## config.mk

```make
export PLATFORM = asap7
export DESIGN_NAME = lsu_unit
export DESIGN_NICKNAME = d
export VERILOG_FILES = /design/src/rtl/lsu_unit.sv
export SDC_FILE = /design/constraint.sdc
export NUM_CORES = 1
export LEC_CHECK = 0
export BUFFER_PORTS_ARGS = -buffer_cell BUFx2_ASAP7_75t_R
export CAP_MARGIN = 20
export CORE_MARGIN = 2
export CORE_UTILIZATION = 39
export CORNER = TC
export CTS_BUF_LIST = BUFx8_ASAP7_75t_R
export DETAILED_ROUTE_END_ITERATION = 10
export GPL_ROUTABILITY_DRIVEN = 0
export HOLD_SLACK_MARGIN = 8.0
export PLACE_DENSITY = 0.66
export SLEW_MARGIN = 20
export SYNTH_ARGS = -nofsm -noshare
export SYNTH_HDL_FRONTEND = slang
export SYNTH_SLANG_ARGS = --single-unit
export TNS_END_PERCENT = 10
```

## constraint.sdc

```tcl
# times in ps, capacitances in fF
create_clock -name clk -period 440 [get_ports clk]
set_input_delay 44 -clock clk [delete_from_list [all_inputs] [get_ports clk]]
set_output_delay 44 -clock clk [all_outputs]
set_load 1 [all_outputs]
```

## src/rtl/lsu_unit.sv

```systemverilog
// Load/store unit driving a synchronous data RAM with a MEM_LAT-cycle read path.
// Define LSU_MISALIGN_CHECK_EN to flag misaligned accesses; otherwise offsets are aligned down.
module lsu_unit #(
    parameter int XLEN      = 32,
    parameter int RAM_DEPTH = 1024,
    parameter int MEM_LAT   = 1,
    parameter int REG_SEL_W = 5
) (
    input  logic                         clk,
    input  logic                         rstn,
    input  logic                         req_valid,
    output logic                         req_ready,
    input  logic                         req_read,
    input  logic                         req_write,
    input  logic [XLEN-1:0]              req_addr,
    input  logic [XLEN-1:0]              req_data,
    input  logic [2:0]                   req_optype,
    input  logic [REG_SEL_W-1:0]         req_rd,
    output logic                         mem_en,
    output logic [XLEN/8-1:0]            mem_we,
    output logic [$clog2(RAM_DEPTH)-1:0] mem_addr,
    output logic [XLEN-1:0]              mem_wdata,
    input  logic [XLEN-1:0]              mem_rdata,
    output logic                         wb_dv,
    output logic [REG_SEL_W-1:0]         wb_addr,
    output logic [XLEN-1:0]              wb_data,
    output logic                         err
);
    localparam int NB   = XLEN / 8;
    localparam int OFFW = $clog2(NB);
    localparam int AW   = $clog2(RAM_DEPTH);

    typedef enum logic [1:0] {IDLE, WAIT, WB} lsuState;

    lsuState             state;
    lsuState             stateNext;
    logic [2:0]          latCnt;
    logic [1:0]          reqSize;
    logic [OFFW-1:0]     reqOff;
    logic                reqIllegal;
    logic                accept;
    logic                loadGo;
    logic [2:0]          loadOp;
    logic [OFFW-1:0]     loadOff;
    logic [REG_SEL_W-1:0] loadRd;
    logic                unusedAddr;

    function automatic logic [OFFW-1:0] alignOff(input logic [1:0] size, input logic [OFFW-1:0] off);
        case (size)
            2'b00:   return off;
            2'b01:   return off & ~OFFW'(1);
            2'b10:   return off & ~OFFW'(3);
            default: return '0;
        endcase
    endfunction

`ifdef LSU_MISALIGN_CHECK_EN
    function automatic logic isMisaligned(input logic [1:0] size, input logic [OFFW-1:0] off);
        case (size)
            2'b01:   return off[0];
            2'b10:   return |off[1:0];
            2'b11:   return |off;
            default: return 1'b0;
        endcase
    endfunction
`endif

    function automatic logic [NB-1:0] laneMask(input logic [1:0] size, input logic [OFFW-1:0] off);
        case (size)
            2'b00:   return NB'(1) << off;
            2'b01:   return NB'(2'b11) << off;
            2'b10:   return NB'(4'hF) << off;
            default: return '1;
        endcase
    endfunction

    function automatic logic [XLEN-1:0] replicateData(input logic [1:0] size, input logic [XLEN-1:0] data);
        case (size)
            2'b00:   return {NB{data[7:0]}};
            2'b01:   return {(NB/2){data[15:0]}};
            2'b10:   return {(XLEN/32){data[31:0]}};
            default: return data;
        endcase
    endfunction

    // Lane select by byte offset, then sign- or zero-extend (op[2] set = unsigned).
    function automatic logic [XLEN-1:0] extendLoad(input logic [XLEN-1:0] raw, input logic [2:0] op,
                                                   input logic [OFFW-1:0] off);
        logic [XLEN-1:0]    lane;
        logic signed [7:0]  sB;
        logic signed [15:0] sH;
        logic signed [31:0] sW;
        lane = raw >> {off, 3'b000};
        sB   = lane[7:0];
        sH   = lane[15:0];
        sW   = lane[31:0];
        case (op[1:0])
            2'b00:   return op[2] ? XLEN'(lane[7:0])  : XLEN'(sB);
            2'b01:   return op[2] ? XLEN'(lane[15:0]) : XLEN'(sH);
            2'b10:   return op[2] ? XLEN'(lane[31:0]) : XLEN'(sW);
            default: return lane;
        endcase
    endfunction

    assign unusedAddr = ^req_addr[XLEN-1:AW+OFFW];

    always_comb begin
        reqSize    = req_optype[1:0];
        reqOff     = alignOff(req_optype[1:0], req_addr[OFFW-1:0]);
        reqIllegal = (req_read & req_write) || (req_optype == 3'b111)
                  || (XLEN == 32 && (req_optype == 3'b011 || req_optype == 3'b110));
`ifdef LSU_MISALIGN_CHECK_EN
        reqIllegal = reqIllegal || isMisaligned(reqSize, req_addr[OFFW-1:0]);
`endif
        accept     = req_valid & req_ready & (req_read | req_write);
        loadGo     = accept & ~reqIllegal & req_read;
    end

    // Stage boundary: accepted op becomes the registered RAM access / err pulse.
    always_ff @(posedge clk) begin
        if (!rstn) begin
            mem_en    <= 1'b0;
            mem_we    <= '0;
            mem_addr  <= '0;
            mem_wdata <= '0;
            err       <= 1'b0;
        end else begin
            mem_en <= accept & ~reqIllegal;
            mem_we <= (accept & ~reqIllegal & req_write) ? laneMask(reqSize, reqOff) : '0;
            err    <= accept & reqIllegal;
            if (accept & ~reqIllegal) begin
                mem_addr  <= req_addr[AW+OFFW-1:OFFW];
                mem_wdata <= replicateData(reqSize, req_data);
            end
        end
    end

    always_ff @(posedge clk) begin
        if (loadGo) begin
            loadOp  <= req_optype;
            loadOff <= reqOff;
            loadRd  <= req_rd;
        end
    end

    always_ff @(posedge clk) begin
        if (!rstn) begin
            state  <= IDLE;
            latCnt <= '0;
        end else begin
            state  <= stateNext;
            latCnt <= (state == WAIT) ? latCnt + 3'd1 : 3'd0;
        end
    end

    always_comb begin
        stateNext = state;
        case (state)
            IDLE:    if (loadGo) stateNext = WAIT;
            WAIT:    if (latCnt == 3'(MEM_LAT - 1)) stateNext = WB;
            WB:      stateNext = loadGo ? WAIT : IDLE;
            default: stateNext = IDLE;
        endcase
    end

    // Read data arrives in the WB cycle itself, so write-back data is extracted combinationally.
    always_comb begin
        req_ready = rstn && (state != WAIT);
        wb_dv     = rstn && (state == WB) && (loadRd != '0);
        wb_addr   = wb_dv ? loadRd : '0;
        wb_data   = wb_dv ? extendLoad(mem_rdata, loadOp, loadOff) : '0;
    end
endmodule

```

==> impl_metrics.tcl, run 1 <==
set metrics [dict create \
    synth_warnings 1 \
    layout.cells.most_common "BUFx2" \
    clockBufferDepth 2 \
    status "completed" \
    grt_use_total 0.0784 \
    dpl.hpwl_mm 1.26 \
    fp-row-count 42 \
    grt_setup_unrepaired "no" \
    grt_pass1_wl_mm 2.45 \
    fin_crit_ps 404 \
    cts_sinks 63 \
    fin_worst_skew_ps 2.34 \
    cap_violations 0 \
    end_kind "primary output" \
    fmax_mhz 2480 \
    synthDominantCellAreaShare 0.344 \
    layout_common_cells "BUFx2, AO21x1, DFFHQNx1, INVx1, AND2x2" \
    synth_area_leader_cell "DFFHQNx1" \
    avgRoutedWirePerCell_um 2.32 \
    ys_types 30 \
    viasPerCell 6.91 \
    synthTopCellsByArea "DFFHQNx1, AO21x1, OA211x2" \
    io_buffer_count 175 \
    syn_avg_cell_area_um2 0.118 \
    overflow 0 \
    htreeDepth 3 \
    wl_mm 1.62 \
    nets 720 \
    synth-seq-cells 63 \
    cp.arrival_ps 360 \
    synthToLayoutAreaGrowth_pct 27.7 \
    drc 0 \
    slew_headroom 0.525 \
    n_fill_cell 740 \
    syn_nets 561 \
    netlist_area_um2 53.5 \
    setup_viol 0 \
    drv_slew 0 \
    criticalPathCategory "reg2out" \
    synth-main-ff-cell "DFFHQNx1" \
    grt_start_max_net_pins 46 \
    hold_path.class "in2reg" \
    power.leakage_nw 66.9 \
    fin_cells 699 \
    path_buf_inv 2 \
    root_buffer "BUFx8" \
    tns_ps 0 \
    cts_resized 0 \
    tightest_slew_ps 152 \
    cp-start-kind "flip-flop" \
    numCtsBuffers 9 \
    ys_seq_area_frac 0.344 \
    synth_cells 452 \
    dieWidth_um 15.7 \
    min_period_over_period 0.918 \
    io_pins 196 \
    path_cells "INVx1 -> OR3x1 -> NOR2x2 -> AND4x2 -> AO21x1 -> BUFx2" \
    cpPeakStageDelay_ps 74 \
    drive_gt1_frac 0.553 \
    vias 4831 \
    dp.cells 684 \
    postCtsHoldBufs 0 \
    die_h_um 15.7 \
    core_area_um2 132 \
    ant_nets 0 \
    synthArstFlopShare 0 \
    utilization 0.519 \
    crit_required_ps 396 \
    die_area_um2 247 \
    path_max_fanout 18 \
    hold_violations 0 \
    antenna_cells 0 \
    initial_core_util 0.406 \
    clk_pin_slew_ps 14 \
    p_per_area_nw_per_um2 6790 \
    crit_family "simple AND/OR/NAND/NOR gates" \
    first_global_vias 4563 \
    postCtsSetupBuffers 0 \
    drt_pass1_iterations 4 \
    cts_tree "built" \
    clock_latency_ps 52 \
    slowest_stage "AND4x2" \
    ir_worst_vdd_mv 2.08 \
    drt_iter0_drc 73 \
]
-- metal layers --
layer / wire length (um) / share of wire / vias up / GRT usage
M7: 0 / 0 / - / 0
M6: 0 / 0 / 0 / 0
M5: 152 / 0.094 / 0 / 0.0454
M4: 259 / 0.16 / 118 / 0.0547
M3: 656 / 0.40 / 365 / 0.134
M2: 554 / 0.34 / 2466 / 0.156
M1: - / - / 1882 / -
-- cells by family (layout without fill, tap and decap cells) --
group                  count (synthesis)  count (layout)  synth area share
AND/OR/NAND/NOR                       99              99             0.171
AO/OA/AOI/OAI                        197             197             0.378
buffers and inverters                 92             255             0.104
flip-flops                            63              63             0.344
XOR/XNOR                               1               1           0.00300
-- worst reg2reg max path: stages (launching register included) --
cell	delay, ps
DFFHQNx1	57
INVx1	15
OA211x2	38
BUFx3	55
NAND3x2	71
NOR2x1	27
AO21x1	26
-- per-stage QoR --
| step | worst slack [ps] | power (mW) | hold WS [ps] | instance area, um^2 |
|---|---|---|---|---|
| CTS | 36.4 | 0.466 | 14.8 | 68.3 |
| global placement | 84.7 | 0.325 | 69.0 | 66.2 |
| detailed placement | 84.5 | 0.326 | 70.3 | 66.2 |
| global route | 17.9 | 0.478 | 12.3 | 68.3 |
| floorplan | 153 | 0.296 | 54.8 | 53.5 |
| finish | 36.1 | 0.464 | 15.8 | 68.3 |
-- synthesized netlist by cell type (2+ instances only) --
library cell and count:
AND4x1 2, NOR2x1 8, AND3x1 6, OA211x2 53, INVx1 58, BUFx2 19, BUFx6f 6, NAND2x1 10
AND2x2 56, AO22x1 8, DFFHQNx1 63, OR3x1 3, BUFx3 8, AO21x1 102, OA21x2 20, AO221x1 9
OR2x2 8
-- area by class of cell --
cell class / count / area [um^2] / area share
Sequential cell: 63 / 18.4 / 0.269
Multi-Input combinational cell: 297 / 29.5 / 0.432
Timing Repair Buffer: 181 / 13.3 / 0.195
Clock inverter: 5 / 0.306 / 0.00448
Inverter: 59 / 2.62 / 0.0384
Tap cell: 84 / 2.45 / 0.0359
Clock buffer: 10 / 1.75 / 0.0256
-- power by group --
part	total (mW)	switching, mW	leakage (nW)	internal, mW
sequential	0.198	0.00819	14.0	0.189
combinational	0.123	0.0557	50.2	0.0672
clock	0.143	0.0629	2.67	0.0800
total	0.464	0.127	66.9	0.337
-- registers in the layout, indices dropped and copies added, names as in the netlist --
signal,count
mem_en,1
state,2
loadRd,5
loadOp,3
err,1
mem_we,4
latCnt,3
mem_addr,10
loadOff,2
mem_wdata,32
-- final timing paths --
check	from	endpoint	slack, ps	depth (start not counted)
max reg2reg	state[1]	loadOff[0]	149	6
min	req_rd[0]	loadRd[0]	16	2
min reg2reg	loadRd[0]	loadRd[0]	71	2
max	state[0]	wb_data[22]	36	6
Note: power is estimated with default switching activity, not from simulation.
==> inputs of run 2 (changes only) <==
--- a/config.mk
+++ b/config.mk
@@ -5,6 +5,7 @@
 export SDC_FILE = /design/constraint.sdc
 export NUM_CORES = 1
 export LEC_CHECK = 0
+export ABC_AREA = 1
 export BUFFER_PORTS_ARGS = -buffer_cell BUFx2_ASAP7_75t_R
 export CAP_MARGIN = 20
 export CORE_MARGIN = 2
@@ -14,7 +15,7 @@
 export DETAILED_ROUTE_END_ITERATION = 10
 export GPL_ROUTABILITY_DRIVEN = 0
 export HOLD_SLACK_MARGIN = 8.0
-export PLACE_DENSITY = 0.66
+export PLACE_DENSITY = 0.63
 export SLEW_MARGIN = 20
 export SYNTH_ARGS = -nofsm -noshare
 export SYNTH_HDL_FRONTEND = slang
==> run 2 against run 1 <==
  * First-iteration DRC count is 9.6% higher
  * Hold slack improved by 0.35 ps
  * Maximum frequency decreased by 1.2%
  * Clock-buffer cell count rose by 1
  * Register-to-register slack got worse by 14 ps
  * Via count is 8.6% higher
  * Critical path type unchanged
==> impl_metrics.tcl, run 2 <==
set metrics [dict create \
    status "completed" \
    initial_core_util 0.401 \
    die_h_um 16.9 \
    syn_avg_cell_area_um2 0.113 \
    synth-seq-cells 63 \
    ir_worst_vdd_mv 1.79 \
    cts_resized 0 \
    core_area_um2 163 \
    synthDominantCellAreaShare 0.281 \
    placed_area_um2 77.8 \
    tns_ps 0 \
    clockBufferDepth 2 \
    die_area_um2 287 \
    drv_slew 0 \
    syn_nets 689 \
    drc 0 \
    htreeDepth 3 \
    path_max_fanout 15 \
    drt_iter0_drc 80 \
    fin_hold_ws_ps 16.2 \
    layout.cells.most_common "BUFx2" \
    clock_latency_ps 53 \
    path_buf_inv 4 \
    grt_use_total 0.0729 \
    synth-main-ff-cell "DFFHQNx1" \
    p_total_uw 508 \
    grt_start_max_net_pins 56 \
    fin_crit_ps 409 \
    yosysMostFrequentCell "NAND2x1" \
    synthArstFlopShare 0 \
    synthToLayoutAreaGrowth_pct 22.5 \
    fin_cells 834 \
    fin_worst_skew_ps 2.97 \
    crit_required_ps 396 \
    end_kind "primary output" \
    layout_common_cells "BUFx2, NAND2x1, INVx1, AOI21x1, DFFHQNx1" \
    max_flop_register "mem_wdata" \
    p_per_area_nw_per_um2 6350 \
    first_global_vias 5062 \
    avgRoutedWirePerCell_um 2.11 \
    largest_registers "mem_wdata x32, mem_addr x10, loadRd x5" \
    ant_nets 0 \
    largest_reg_flops 32 \
    cts_sinks 63 \
    grt_setup_unrepaired "no" \
    fmax_mhz 2450 \
    cp.arrival_ps 365 \
    dp.cells 818 \
    fin_area_um2 80.1 \
    slew_headroom 0.309 \
    synthTopCellsByArea "DFFHQNx1, NAND2x1, AOI21x1" \
    overflow 0 \
    drt_pass1_iterations 4 \
    hold_path.class "in2reg" \
    setup_viol 0 \
    path_cells "INVx1 -> OR3x1 -> INVx2 -> OAI21x1 -> BUFx3 -> AOI21x1 -> BUFx2" \
    cts_tree "built" \
    min_period_over_period 0.929 \
    synthTopCellsByCount "NAND2x1, INVx1, AOI21x1" \
    viasPerCell 6.29 \
    numCtsBuffers 9 \
    fp-row-count 47 \
    io_buffer_count 175 \
    slowest_stage "BUFx3" \
    ys_types 26 \
    criticalPathCategory "reg2out" \
    dieWidth_um 16.9 \
    drive_gt1_frac 0.324 \
    dpl.hpwl_mm 1.40 \
    cp-start-kind "flip-flop" \
    postCtsSetupBuffers 0 \
    rrSetupSlack_ps 135 \
    wl_mm 1.76 \
    nets 844 \
    postCtsHoldBufs 0 \
    cap_violations 0 \
    cpPeakStageDelay_ps 60 \
    synth_area_leader_cell "DFFHQNx1" \
    root_buffer "BUFx8" \
    ys_seq_area_frac 0.281 \
    hold_violations 0 \
    io_pins 196 \
    antenna_cells 0 \
    synth_cells 580 \
    clk_pin_slew_ps 15 \
    crit_family "buffers and inverters" \
    power.leakage_nw 70.7 \
    grt_pass1_wl_mm 2.64 \
    tightest_slew_ps 221 \
    vias 5248 \
    synth_warnings 1 \
    netlist_area_um2 65.4 \
]
[run 2: cell types whose count changed after synthesis, moves of 17 or more]
cell / before / now
OR3x1: 3 / 20
OA21x2: 20 / 2
OA211x2: 53 / 0
INVx1: 58 / 93
OAI21x1: 1 / 40
NAND2x1: 10 / 109
AO21x1: 102 / 28
AOI21x1: 1 / 80
NOR2x1: 8 / 30
AND2x2: 56 / 26
[run 2: worst paths after layout]
kind / from / endpoint / cells after the start
setup / recovery: state[0] / wb_data[27] / 7
hold / removal: req_addr[7] / mem_addr[5] / 3
setup reg to reg: state[0] / mem_we[1] / 7
hold reg to reg: latCnt[2] / state[1] / 1
[run 2: cells by family (layout without fill, tap and decap cells)]
kind of cell           after synthesis  count (layout)  share of synthesized area
and+or+nand+nor                    214             214                      0.304
buffers and inverters              139             299                      0.129
DFF                                 63              63                      0.281
AOI/OAI and AO/OA                  164             164                      0.286
[run 2: final cells by class]
type / count / area, um^2
Fill cell: 936 / 83.0
Multi-Input combinational cell: 378 / 38.6
Sequential cell: 63 / 18.4
Timing Repair Buffer: 184 / 13.6
Inverter: 99 / 4.46
Tap cell: 94 / 2.74
Clock buffer: 11 / 1.92
Clock inverter: 5 / 0.379
[run 2: power breakdown]
part / total, mW / switching (mW) / internal (mW)
sequential: 0.195 / 0.00890 / 0.186
combinational: 0.157 / 0.0968 / 0.0600
clock: 0.156 / 0.0675 / 0.0887
[run 2: layer usage]
layer	GRT usage	routed length, um	up-vias
M4	0.0449	217	123
M1	-	-	2135
M3	0.129	734	309
M2	0.146	641	2679
M6	0	0	0
M7	0	0	-
M5	0.0416	162	2
[run 2: metrics by stage]
step / utilization / setup WS, ps
global placement: 0.477 / 93.5
floorplan: - / 179
detailed placement: 0.477 / 89.1
global route: 0.491 / 13.7
CTS: 0.491 / 29.3
finish: 0.491 / 31.0
[run 2: worst reg2reg max path, stage by stage, from the launching register on]
cell and delay [ps]:
DFFHQNx1 53, INVx1 23, AOI21x1 22, NAND2x2 21
NOR2x2 16, BUFx6f 39, NAND2x2 102, NOR3x1 21
==> inputs of run 3 (changes only) <==
--- a/config.mk
+++ b/config.mk
@@ -16,6 +16,7 @@
 export GPL_ROUTABILITY_DRIVEN = 0
 export HOLD_SLACK_MARGIN = 8.0
 export PLACE_DENSITY = 0.63
+export RECOVER_POWER = 50
 export SLEW_MARGIN = 20
 export SYNTH_ARGS = -nofsm -noshare
 export SYNTH_HDL_FRONTEND = slang
==> run 3 against run 2 <==
  * The flow now finishes with violations (max-slew violations)
  * Clock-buffer cell count is the same
  * Register-to-register slack got worse by 96 ps
  * Clock skew hardly changed
  * Sequential cell count is the same
  * Power about the same
  * Via count barely moved
  * Combinational power about the same
  * Largest power group unchanged
==> impl_metrics.tcl, run 3 (synthesized netlist as in run 2, its figures left out) <==
set metrics [dict create \
    drc 0 \
    r2r_cells 7 \
    clk_pin_slew_ps 15 \
    tightest_slew_ps 375 \
    grt_pass1_wl_mm 2.64 \
    tns_ps 0 \
    hold_path.class "in2reg" \
    io_buffer_count 175 \
    clockBufferDepth 2 \
    layout_common_cells "BUFx2, NAND2x1, INVx1, AOI21x1, DFFHQNx1" \
    setup_viol 0 \
    grt_start_max_net_pins 56 \
    max_flop_register "mem_wdata" \
    die_area_um2 287 \
    grt_setup_unrepaired "no" \
    violations "max-slew violations" \
    fin_worst_skew_ps 2.98 \
    fp-row-count 47 \
    wl_mm 1.76 \
    core_area_um2 163 \
    numCtsBuffers 9 \
    initial_core_util 0.401 \
    hold_violations 0 \
    n_fill_cell 938 \
    cp.arrival_ps 365 \
    ir_worst_vdd_mv 1.79 \
    dpl.hpwl_mm 1.40 \
    drive_gt1_frac 0.322 \
    fmax_mhz 2450 \
    status "finished, violations left" \
    drt_iter0_drc 80 \
    cts_sinks 63 \
    io_pins 196 \
    postCtsSetupBuffers 0 \
    p_per_area_nw_per_um2 6370 \
    root_buffer "BUFx8" \
    ant_nets 0 \
    first_global_vias 5062 \
    largest_reg_flops 32 \
    fin_crit_ps 409 \
    die_h_um 16.9 \
    drt_pass1_iterations 4 \
    dp.cells 818 \
    dieWidth_um 16.9 \
    path_max_fanout 15 \
    htreeDepth 3 \
    antenna_cells 0 \
    vias 5247 \
    cp-start-kind "flip-flop" \
    critPathLaunch "state[0]" \
    p_total_uw 509 \
    largest_registers "mem_wdata x32, mem_addr x10, loadRd x5" \
    crit_path_end "wb_data[27]" \
    synthToLayoutAreaGrowth_pct 22.2 \
    layout.cells.most_common "BUFx2" \
    overflow 0 \
    nets 844 \
    reg2reg_from "state[0]" \
    clock_latency_ps 53 \
    cap_violations 0 \
    drv_slew 56 \
    postCtsHoldBufs 0 \
    slew_headroom -0.173 \
    criticalPathCategory "reg2out" \
    min_period_over_period 0.929 \
    crit_required_ps 396 \
    end_kind "primary output" \
    cts_resized 0 \
    rrSetupSlack_ps 39 \
    r2r_end "mem_we[1]" \
    grt_use_total 0.0729 \
    fin_cells 834 \
    hold_path_depth 3 \
    avgRoutedWirePerCell_um 2.10 \
    power.leakage_nw 70.3 \
    viasPerCell 6.29 \
    cts_tree "built" \
]
## run 3: changes by cell type in the layout (fill, tap and decap cells not counted)
cell | before | now
NOR2x1 | 30 | 31
NOR2x2 | 2 | 1
INVx3 | 3 | 2
BUFx3 | 8 | 7
BUFx2 | 175 | 177
BUFx6f | 1 | 0
INVx1 | 93 | 94
## run 3: layout make-up
type / count / area [um^2] / area share
Multi-Input combinational cell: 378 / 38.5 / 0.482
Inverter: 99 / 4.43 / 0.0555
Tap cell: 94 / 2.74 / 0.0343
Clock inverter: 5 / 0.379 / 0.00474
Clock buffer: 11 / 1.92 / 0.0241
Sequential cell: 63 / 18.4 / 0.230
Timing Repair Buffer: 184 / 13.5 / 0.169
## run 3: per-stage QoR
stage               worst slack (ps)  area [um^2]  hold slack (ps)  utilization
floorplan                        179         65.4             51.3            -
global placement                93.5         77.8             65.0        0.477
detailed placement              89.1         77.8             66.1        0.477
CTS                             29.3         80.1             14.1        0.491
global route                    13.7         79.9             13.7        0.490
finish                          31.0         79.9             16.2        0.490
## run 3: layer usage
| metal | routed length (um) | GRT usage |
|---|---|---|
| M3 | 733 | 0.129 |
| M4 | 217 | 0.0449 |
| M5 | 162 | 0.0416 |
| M2 | 641 | 0.146 |
| M6 | 0 | 0 |
| M7 | 0 | 0 |
## run 3: worst min path at each step
stage	start	to
after global routing	req_addr[9]	mem_addr[7]
after CTS	req_addr[9]	mem_addr[7]
after floorplan	rstn	mem_wdata[29]
after detailed placement	latCnt[2]	state[1]
after global placement	state[0]	state[0]
final	req_addr[7]	mem_addr[5]
## run 3: where the power goes
| group | total, mW | internal (mW) | switching (mW) |
|---|---|---|---|
| Clock | 0.156 | 0.0887 | 0.0675 |
| Combinational | 0.157 | 0.0605 | 0.0965 |
| Sequential | 0.195 | 0.186 | 0.00890 |
## run 3: critical path, cell delays in order, from the launching register on
cell	delay, ps
DFFHQNx1	54
INVx1	19
OR3x1	55
INVx2	17
OAI21x1	53
BUFx3	60
AOI21x1	21
BUFx2	23
